===== src/rtl/kicker_pkg.sv =====
// Shared types and helpers for the multi-channel solenoid kicker controller.
// No logic or storage of its own; imported by kicker_ctrl and kicker_timer.
package kicker_pkg;

  typedef enum logic [1:0] {
    IDLE = 2'd0,
    FIRE = 2'd1,
    COOL = 2'd2
  } state_t;

  // Index width for done_ch; a single channel still needs one bit.
  function automatic int ch_width(input int n);
    return (n > 1) ? $clog2(n) : 1;
  endfunction

  // Limit the requested pulse length to the capacitor-safe maximum.
  function automatic int unsigned clamp_len(input int unsigned len, input int unsigned max_len);
    return (len > max_len) ? max_len : len;
  endfunction

endpackage


===== src/rtl/kicker_timer.sv =====
// Loadable down-counter shared by the FIRE and COOL phases; value updates one cycle after load/dec.
// No backpressure: load wins over dec, and last flags the final cycle of a loaded interval.
module kicker_timer #(
  parameter int CNT_W = 16
) (
  input  logic             clk,
  input  logic             rst,
  input  logic             load,
  input  logic [CNT_W-1:0] load_val,
  input  logic             dec,
  output logic [CNT_W-1:0] value,
  output logic             last
);

  always_ff @(posedge clk) begin
    if (rst) begin
      value <= '0;
    end else if (load) begin
      value <= load_val;
    end else if (dec) begin
      value <= value - 1'b1;
    end
  end

  assign last = (value == CNT_W'(1));

endmodule


===== src/rtl/kicker_ctrl.sv =====
// Multi-channel kicker: one shot at a time, clamped pulse, mandatory cooldown; kick one cycle after the request edge.
// No backpressure: request edges arriving while busy, or beyond the lowest-index winner, are dropped with a reject pulse.
module kicker_ctrl
  import kicker_pkg::*;
#(
  parameter int          NCH       = 2,
  parameter int          CNT_W     = 16,
  parameter int unsigned MAX_PULSE = 5000,
  parameter int unsigned COOLDOWN  = 50000
) (
  input  logic                       clk,
  input  logic                       rst,
  input  logic                       enable,
  input  logic [NCH-1:0]             req,
  input  logic [CNT_W-1:0]           pulse_len,
  input  logic                       abort,
  output logic [NCH-1:0]             kick,
  output logic                       busy,
  output logic                       done,
  output logic [ch_width(NCH)-1:0]   done_ch,
  output logic                       reject,
  output logic                       aborted
);

  localparam int              CHW      = ch_width(NCH);
  localparam logic [CNT_W-1:0] COOL_VAL = CNT_W'(COOLDOWN);

  state_t           state;
  logic [NCH-1:0]   prev_req;
  logic [NCH-1:0]   ev;
  logic [NCH-1:0]   sel_oh;
  logic [CHW-1:0]   sel;
  logic [CHW-1:0]   ch;
  logic             found;
  logic             extra;
  logic [CNT_W-1:0] len_c;

  logic             tmr_load;
  logic             tmr_dec;
  logic             tmr_last;
  logic [CNT_W-1:0] tmr_load_val;
  logic [CNT_W-1:0] tmr_value;

  // Events only exist while armed; disarmed edges vanish without a reject.
  assign ev    = req & ~prev_req & {NCH{enable}};
  assign len_c = CNT_W'(clamp_len(32'(pulse_len), MAX_PULSE));

  always_comb begin
    found  = 1'b0;
    sel    = '0;
    sel_oh = '0;
    for (int i = 0; i < NCH; i++) begin
      if (ev[i] && !found) begin
        found     = 1'b1;
        sel       = CHW'(i);
        sel_oh[i] = 1'b1;
      end
    end
    extra = |(ev & ~sel_oh);
  end

  always_comb begin
    tmr_load     = 1'b0;
    tmr_load_val = COOL_VAL;
    tmr_dec      = 1'b0;
    unique case (state)
      IDLE: begin
        if (found && len_c != '0) begin
          tmr_load     = 1'b1;
          tmr_load_val = len_c;
        end
      end
      FIRE: begin
        if (abort || tmr_last) tmr_load = 1'b1;
        else                   tmr_dec  = 1'b1;
      end
      COOL:    tmr_dec = (tmr_value != '0);
      default: tmr_dec = 1'b0;
    endcase
  end

  kicker_timer #(.CNT_W(CNT_W)) u_timer (
    .clk      (clk),
    .rst      (rst),
    .load     (tmr_load),
    .load_val (tmr_load_val),
    .dec      (tmr_dec),
    .value    (tmr_value),
    .last     (tmr_last)
  );

  // All-ones prev_req after reset keeps a request held across reset from firing.
  always_ff @(posedge clk) begin
    if (rst) begin
      state    <= IDLE;
      prev_req <= '1;
      ch       <= '0;
      kick     <= '0;
      busy     <= 1'b0;
      done     <= 1'b0;
      done_ch  <= '0;
      reject   <= 1'b0;
      aborted  <= 1'b0;
    end else begin
      prev_req <= req;
      done     <= 1'b0;
      aborted  <= 1'b0;
      reject   <= 1'b0;
      unique case (state)
        IDLE: begin
          reject <= extra || (found && len_c == '0);
          if (found && len_c != '0) begin
            state <= FIRE;
            ch    <= sel;
            kick  <= sel_oh;
            busy  <= 1'b1;
          end
        end
        FIRE: begin
          reject <= |ev;
          if (abort) begin
            state   <= COOL;
            kick    <= '0;
            aborted <= 1'b1;
            done_ch <= ch;
          end else if (tmr_last) begin
            state   <= COOL;
            kick    <= '0;
            done    <= 1'b1;
            done_ch <= ch;
          end
        end
        COOL: begin
          reject <= |ev;
          if (tmr_last) begin
            state <= IDLE;
            busy  <= 1'b0;
          end
        end
        default: begin
          state <= IDLE;
          kick  <= '0;
          busy  <= 1'b0;
        end
      endcase
    end
  end

endmodule

===== config.mk =====
export PLATFORM = ihp-sg13g2
export DESIGN_NAME = kicker_ctrl
export DESIGN_NICKNAME = d
export VERILOG_FILES = /design/src/rtl/kicker_pkg.sv /design/src/rtl/kicker_timer.sv /design/src/rtl/kicker_ctrl.sv
export SDC_FILE = /design/constraint.sdc
export NUM_CORES = 1
export LEC_CHECK = 0
export BUFFER_PORTS_ARGS = -buffer_cell sg13g2_buf_4
export CAP_MARGIN = 5
export CORE_MARGIN = 20
export CORE_UTILIZATION = 62
export CTS_CLUSTER_DIAMETER = 30
export DETAILED_ROUTE_END_ITERATION = 12
export PLACE_DENSITY = 0.85
export SLEW_MARGIN = 5
export SYNTH_ARGS = -nofsm -noshare
export SYNTH_HDL_FRONTEND = slang
export SYNTH_SLANG_ARGS = --single-unit

===== constraint.sdc =====
create_clock -name clk -period 3.3 [get_ports clk]
set_input_delay 0.66 -clock clk [delete_from_list [all_inputs] [get_ports clk]]
set_output_delay 0.66 -clock clk [all_outputs]
set_load 0.02 [all_outputs]

==> results.cfg, run 1 <==
[sta]
slew_headroom_pct = 80.4
rsz0062_at_grt = false
tightest_slew_ps = 492
fmax_ghz = 0.528
drv_fanout = 0
min_period_ps = 1890
min_period_over_period_pct = 57.4
setup-tns-final_ps = 0
finalHoldViolCount = 0
hold_ws_ps = 294
fin_skew_ps = 3.87
setup_violations = 0
maxSlewViolCount = 0
setup_slack_ps = 1410

[grt]
grt_pass1_vias = 1767
grt_max_degree = 9
grt_pass1_wl_mm = 10.9
grt-ovfl-total = 0
grtUsageTotal_pct = 7.73
grt_antenna_before_repair = 0

[yosys]
ys_warn_count = 1
synth_top_cell_by_area = dfrbpq_1
ys_seq_area_share_pct = 41.9
synth_area_leaders = dfrbpq_1 (42%), o21ai_1 (6.7%), a21oi_1 (6.4%), a221oi_1 (6.2%), nand2_1 (5.3%)
synth_cells = 227
synth-seq-cells = 28
syn_area_um2 = 3270
synth_top_area_share_pct = 41.9
synth_cell_types = 32
syn_avg_cell_area_um2 = 14.4

[pwr]
p_leak_nw = 81.1
ir_worst_vdd_mv = 1.49
powerDensity_nw_per_um2 = 203

[outcome]
status = complete, no violations

[drt]
ant_nets = 0
drtIter0Drc = 202
vias = 1841
firstDrtPassIters = 4
drc = 0
wire_per_inst_um = 23.9
vias_per_cell = 6.41
route.final.wire_length_mm = 6.85

[cells_and_area]
final_net_count = 311
final_cell_mix = buf_4 (33), dfrbpq_1 (28), tiehi (28)
syn_to_final_growth_pct = 20.0
diodes = 0
layout_commonest_cell = buf_4
drive_gt1_share_pct = 15.3
fin_area_um2 = 3930

[floorplan]
tap_cells = 0
ios = 29
die_w_um = 113
rows = 18
die_area_um2 = 12700
start_util_pct = 66.4
die_h_um = 113
core_um2 = 4930

[placed_design]
pre_cts_slack_ps = 1240
hpwlAfterDp_mm = 5.61
io_buffers = 28
placed_area_um2 = 3850
place_congestion = 0.504

[clock_network]
root_buffer = buf_4
ctsHoldBuffers = 0
path_clk_slew_ps = 50
cts_tree = done
cts_buffer_depth = 2
clk_latency_ps = 200
clock_sinks = 28
cts-buffers-inserted = 5
htree_levels = 2
cts_resized = 0
cts_setup_buffers = 0

[setup_path]
required_ps = 3370
worst-path-max-fanout = 8
crit_type = in -> reg
cp.arrival_ps = 1960
critPathCaptureType = flip-flop
start_kind = input port

[min_path]
hold_path.class = reg -> reg

[flow_run]
maxCapViolations = 0
registers in the layout, indices dropped and copies added, names as in the netlist:
| name | cells |
|---|---|
| done | 1 |
| kick | 2 |
| reject | 1 |
| prev_req | 2 |
| ch | 1 |
| state | 2 |
| u_timer.value | 16 |
| aborted | 1 |
| busy | 1 |
| done_ch | 1 |
final timing paths:
path                                        start                end  slack, ps  depth (start not counted)
worst max-delay path                pulse_len[15]   u_timer.value[2]       1410                          8
worst min-delay path                      kick[1]            kick[1]        290                          2
worst min register to register            kick[1]            kick[1]        290                          2
worst max register to register  u_timer.value[12]  u_timer.value[11]       1470                          6
cell type report:
type                            instances  area, µm²
Timing Repair Buffer                   36        464
Fill cell                             235       1010
Sequential cell                        28       1370
Tie cell                               28        203
Multi-Input combinational cell        175       1730
Clock buffer                            5       72.6
Inverter                               15       83.5
cells by family after synthesis:
kind of cell	share of synthesized area [%]
and+or+nand+nor	29.5
AOI/OAI and AO/OA	22.5
DFF	41.9
buffers and inverters	4.99
xor gates and xnor gates	0.887
other	0.222
critical path: stages:
cell      delay [ps]
buf_4             60
nor4_1           280
and3_1           210
a221oi_1         220
buf_1            190
nor2_1           170
nand2_1           90
o21ai_1           90
layer usage:
layer | vias up | track usage [%] | part of all wire [%] | wire length [µm]
Metal1 | 933 | - | - | -
Metal2 | 829 | 20.9 | 52 | 3600
Metal3 | 79 | 11.3 | 42 | 2850
Metal4 | 0 | 0 | 5.9 | 403
Metal5 | - | 0 | 0 | 0
synth_stat cells:
cell type	instances
o21ai_1	24
a21oi_2	1
and4_2	1
buf_2	3
buf_1	4
a21oi_1	23
tiehi	1
and2_1	10
nor4_2	3
nor4_1	5
a22oi_1	5
a21o_1	3
or4_1	3
nor2_1	16
a221oi_1	14
inv_1	14
nand2_2	2
nand2_1	24
or2_1	2
inv_2	1
dfrbpq_1	28
or2_2	1
nand4_1	3
nor2b_2	1
nor3_2	1
and3_1	3
nand3_1	6
buf_8	1
xnor2_1	2
nor2b_1	6
nand2b_1	9
nor3_1	7
metrics by stage:
stage	power (mW)	utilization (%)	cells
after floorplan	0.623	-	254
after global placement	0.669	78.1	282
after detailed placement	0.672	78.1	282
after CTS	0.794	79.6	287
after global routing	0.830	79.6	287
final	0.796	79.6	287
where the power goes:
group          internal [mW]  switching [mW]
sequential             0.486          0.0143
combinational         0.0691           0.102
clock                 0.0561          0.0676
total                  0.612           0.184
(Power assumes the default switching activity.)
==> run 2: changes to the inputs <==
--- a/config.mk
+++ b/config.mk
@@ -8,10 +8,10 @@
 export BUFFER_PORTS_ARGS = -buffer_cell sg13g2_buf_4
 export CAP_MARGIN = 5
 export CORE_MARGIN = 20
-export CORE_UTILIZATION = 62
+export CORE_UTILIZATION = 57
 export CTS_CLUSTER_DIAMETER = 30
 export DETAILED_ROUTE_END_ITERATION = 12
-export PLACE_DENSITY = 0.85
+export PLACE_DENSITY = 0.79
 export SLEW_MARGIN = 5
 export SYNTH_ARGS = -nofsm -noshare
 export SYNTH_HDL_FRONTEND = slang
==> constraint.sdc (replaced) <==
create_clock -name clk -period 2 [get_ports clk]
set_input_delay 0.4 -clock clk [delete_from_list [all_inputs] [get_ports clk]]
set_output_delay 0.4 -clock clk [all_outputs]
set_load 0.02 [all_outputs]
==> run 2 against run 1 <==
  * Register-to-register slack got worse by 1200 ps
  * Combinational power up 67%
  * Global-route usage decreased by 0.19 points
  * Sequential power is 65% higher
  * Largest cell class unchanged
  * Critical path depth shrank 1
  * Clock power is 68% higher
  * Die area is 5.6% higher
  * Final area grew 1.1%
  * Critical path type is now reg -> reg
  * Sequential cell count is the same
  * Final cell count grew 2.1%
  * Power grew 66%
==> results.cfg, run 2 (synthesis gave the netlist of run 1 again) <==
[drt]
vias = 1837
drt-metal2-wl_mm = 3.57
drc = 0
firstDrtPassIters = 4
vias_per_cell = 6.27
routed.top_layer = Metal5
drtIter0Drc = 139
wire_per_inst_um = 24.2
route.final.wire_length_mm = 7.10
metal3_length_mm = 3.16
ant_nets = 0
wl_metal4_um = 343

[sta]
finalHoldViolCount = 0
drv_fanout = 0
maxSlewViolCount = 0
min_period_over_period_pct = 85.9
hold_ws_ps = 297
slew_headroom_pct = 82.6
min_period_ps = 1720
setup_slack_ps = 283
fin_skew_ps = 8.90
setup_violations = 0
rsz0062_at_grt = false
tightest_slew_ps = 437
setup-tns-final_ps = 0
fmax_ghz = 0.582

[grt]
grt_antenna_before_repair = 0
grt_pass1_wl_mm = 11.4
grtUsageTotal_pct = 7.54
grt_pass1_vias = 1868
grt-ovfl-total = 0
grt_max_degree = 9

[placed_design]
hpwlAfterDp_mm = 5.85
pre_cts_slack_ps = 168
dpl.cell_count = 288
place_congestion = 0.502
io_buffers = 28

[setup_path]
critical_path_depth = 7
required_ps = 2060
worst-path-max-fanout = 7
cpPeakStageDelay_ps = 340
crit_path_cell_trace = nor4_1 -> nand4_1 -> a21oi_2 -> buf_1 -> nor2b_2 -> a22oi_1 -> a21oi_1
r2r_cells = 7
crit_type = reg -> reg
cp.arrival_ps = 1780
r2r-end = u_timer.value[10]
regToRegStartpoint = u_timer.value[12]
r2r_slack_ps = 280
cpLargestDelayFamily = simple AND/OR/NAND/NOR gates
cp_slowest_cell = nor4_1
crit_buf_inv = 1
start_kind = flip-flop
critPathCaptureType = flip-flop

[pwr]
swShare_pct = 23.5
p_clk_share_pct = 15.7
ir_worst_vdd_mv = 4.71
powerDensity_nw_per_um2 = 333
internal_power_mw = 1.01
p_leak_nw = 105
combPwrFrac_pct = 21.7
pwr-share-seq_pct = 62.6
p_sw_uw = 310

[cells_and_area]
multi_input_area_um2 = 1730
regArea_um2 = 1370
layout_commonest_cell = buf_4
drive_gt1_share_pct = 15.0
fin_cells = 293
fill_cells = 296
final_cell_mix = buf_4 (33), dfrbpq_1 (28), tiehi (28)
max_flop_register = u_timer.value
final_net_count = 317
diodes = 0
largest_reg_flops = 16
finish.utilization_pct = 73.3
syn_to_final_growth_pct = 21.3

[floorplan]
die_area_um2 = 13400
core_um2 = 5410
ios = 29
start_util_pct = 60.5
tap_cells = 0
die_h_um = 116
rows = 19
die_w_um = 116

[clock_network]
cts_setup_buffers = 0
clock_sinks = 28
cts_tree = done
ctsHoldBuffers = 0
cts_resized = 0
path_clk_slew_ps = 50
cts_buffer_depth = 2
clk_latency_ps = 200
htree_levels = 2
root_buffer = buf_4
cts-buffers-inserted = 5

[min_path]
hold_path.class = reg -> reg
hp-start = kick[1]
min_to = kick[1]
whs_path_depth = 2

[flow_run]
maxCapViolations = 0

[outcome]
status = complete, no violations
[run 2: changes by cell type in the layout (fill, tap and decap cells not counted), sizes merged]
cell,previous run,this run
buf,41,47
[run 2: how the worst max path moves through the flow]
stage	startpoint	to	slack, ps
2_1_floorplan	pulse_len[15]	u_timer.value[4]	540
3_3_place_gp	pulse_len[15]	u_timer.value[10]	160
3_5_place_dp	pulse_len[15]	u_timer.value[10]	170
4_1_cts	u_timer.value[12]	u_timer.value[10]	300
5_1_grt	u_timer.value[12]	u_timer.value[10]	190
6_report	u_timer.value[12]	u_timer.value[10]	280
[run 2: worst min-delay path: cells and delay by family, from the launching register on]
kind,cells,cell delay (ps)
AOI/OAI and AO/OA,1,40
DFF,1,190
and+or+nand+nor,1,40
[run 2: final cells by class]
class                           count  share of cell area (%)
Tie cell                           28                    5.12
Clock buffer                        5                    1.83
Multi-Input combinational cell    175                    43.6
Inverter                           15                    2.10
Sequential cell                    28                    34.6
Timing Repair Buffer               42                    12.8
[run 2: per-layer routing]
| layer | vias to the layer above | track usage, % |
|---|---|---|
| Metal4 | 3 | 0 |
| Metal3 | 49 | 12.1 |
| Metal2 | 842 | 18.9 |
| Metal1 | 943 | - |
| Metal5 | - | 0 |
[run 2: power groups by stage]
stage | Sequential, mW | Clock [mW] | Combinational [mW]
final | 0.828 | 0.208 | 0.286
after global routing | 0.829 | 0.235 | 0.315
after CTS | 0.826 | 0.216 | 0.281
after detailed placement | 0.837 | 0 | 0.279
after global placement | 0.836 | 0 | 0.274
after floorplan | 0.831 | 0 | 0.197
[run 2: per-stage QoR]
step / total power [mW] / cell area [µm²]
final: 1.32 / 3970
after global routing: 1.38 / 3970
after CTS: 1.32 / 3970
after detailed placement: 1.12 / 3900
after global placement: 1.11 / 3900
after floorplan: 1.03 / 3470
==> run 3: changes to the inputs <==
--- a/config.mk
+++ b/config.mk
@@ -11,6 +11,7 @@
 export CORE_UTILIZATION = 57
 export CTS_CLUSTER_DIAMETER = 30
 export DETAILED_ROUTE_END_ITERATION = 12
+export MAX_ROUTING_LAYER = Metal4
 export PLACE_DENSITY = 0.79
 export SLEW_MARGIN = 5
 export SYNTH_ARGS = -nofsm -noshare
==> constraint.sdc (replaced) <==
create_clock -name clk -period 1.82 [get_ports clk]
set_input_delay 0.364 -clock clk [delete_from_list [all_inputs] [get_ports clk]]
set_output_delay 0.364 -clock clk [all_outputs]
set_load 0.02 [all_outputs]
==> run 3 against run 2 <==
  * Hold slack improved by 1.6 ps
  * Wire length fell by 1.1%
  * Core utilization rose by 0.30 points
  * Final cell count rose by 0.68%
  * Sequential share of layout area fell by 0.14 points
  * Power rose by 9.9%
  * Clock skew fell by 6.1 ps
  * First-iteration DRC count rose by 12%
  * Final area rose by 0.41%
  * Sequential power rose by 9.9%
  * Sequential cell count did not move
  * Clock power rose by 8%
  * Largest cell class unchanged
==> results.cfg, run 3 (synthesis gave the netlist of run 1 again) <==
[clock_network]
cts_tree = done
cts_setup_buffers = 0
ctsHoldBuffers = 0
cts_buffer_depth = 2
path_clk_slew_ps = 50
clock_sinks = 28
cts_resized = 0
htree_levels = 2
cts-buffers-inserted = 5
clk_latency_ps = 200
root_buffer = buf_4

[placed_design]
hpwlAfterDp_mm = 5.74
place_congestion = 0.616
pre_cts_slack_ps = 144
io_buffers = 28
placed_area_um2 = 3910

[pwr]
swShare_pct = 23.3
p_clk_share_pct = 15.5
p_leak_nw = 107
p_sw_uw = 338
internal_power_mw = 1.11
powerDensity_nw_per_um2 = 365
ir_worst_vdd_mv = 3.09
pwr-share-seq_pct = 62.6
fin_total_pwr_mw = 1.45
combPwrFrac_pct = 21.9

[floorplan]
core_um2 = 5410
die_h_um = 116
rows = 19
tap_cells = 0
die_area_um2 = 13400
die_w_um = 116
start_util_pct = 60.5
ios = 29

[sta]
fin_skew_ps = 2.83
fmax_ghz = 0.614
drv_fanout = 0
min_period_over_period_pct = 89.6
setup-tns-final_ps = 0
tightest_slew_ps = 413
slew_headroom_pct = 83.5
finalHoldViolCount = 0
setup_slack_ps = 190
maxSlewViolCount = 0
min_period_ps = 1630
setup_violations = 0
rsz0062_at_grt = false

[setup_path]
cp.arrival_ps = 1700
worst-path-max-fanout = 6
required_ps = 1890
crit_start = u_timer.value[12]
crit_type = reg -> reg
start_kind = flip-flop
regToRegStartpoint = u_timer.value[12]
critPathCaptureType = flip-flop
r2r_slack_ps = 190

[grt]
grt_pass1_vias = 1826
grtUsageTotal_pct = 10.2
grt_max_degree = 9
grt-ovfl-total = 0
grt_pass1_wl_mm = 11.3
grt_antenna_before_repair = 0

[cells_and_area]
regArea_um2 = 1370
syn_to_final_growth_pct = 21.8
diodes = 0
fill_cells = 265
drive_gt1_share_pct = 15.3
multi_input_area_um2 = 1730
largest_reg_flops = 16
fin_area_um2 = 3990
max_flop_register = u_timer.value
layout_commonest_cell = buf_4
final_net_count = 319
final_cell_mix = buf_4 (33), dfrbpq_1 (28), tiehi (28)

[drt]
drtIter0Drc = 156
firstDrtPassIters = 4
ant_nets = 0
wire_per_inst_um = 23.8
route.final.wire_length_mm = 7.02
vias_per_cell = 6.33
vias = 1867
drc = 0

[min_path]
hp-start = kick[0]
hold_path.class = reg -> reg

[flow_run]
maxCapViolations = 0

[outcome]
status = complete, no violations
-- run 3: cell count changes in the layout (fill, tap and decap cells not counted) --
cell and delta:
buf_2 +1, buf_1 +1
-- run 3: final cells by class --
type	instances	share of cell area, %
Clock buffer	5	1.82
Inverter	15	2.09
Multi-Input combinational cell	175	43.4
Sequential cell	28	34.4
Tie cell	28	5.10
Timing Repair Buffer	44	13.2
-- run 3: metal layers --
metal	routed length [µm]	vias to the layer above	global-route usage (%)	part of all wire, %
Metal5	0	-	-	0
Metal4	364	0	0	5.2
Metal3	3160	67	11.7	45
Metal2	3490	851	18.6	50
Metal1	-	949	-	-
-- run 3: final timing paths --
path / to / depth (start not counted)
worst max-delay path: u_timer.value[5] / 7
worst min register to register: kick[0] / 2
worst max register to register: u_timer.value[5] / 7
worst min-delay path: kick[0] / 2
-- run 3: worst max-delay path: stages (launching register included) --
cell      delay (ps)
dfrbpq_1         240
nor4_1           330
nand2_1          220
o21ai_1          200
buf_1            200
a21oi_1          100
o21ai_1          120
a221oi_1          90
-- run 3: power by group through the flow --
stage               sequential (mW)  clock [mW]  combinational, mW
floorplan                     0.913           0              0.216
global placement              0.919           0              0.306
detailed placement            0.920           0              0.310
CTS                           0.908       0.236              0.311
global route                  0.910       0.260              0.346
finish                        0.910       0.225              0.318
-- run 3: through the flow --
stage | hold WS (ps) | util (%) | std cells
3_5_place_dp | 288 | 72.3 | 290
4_1_cts | 301 | 73.7 | 295
3_3_place_gp | 288 | 72.3 | 290
5_1_grt | 298 | 73.7 | 295
6_report | 298 | 73.7 | 295
2_1_floorplan | 273 | - | 254
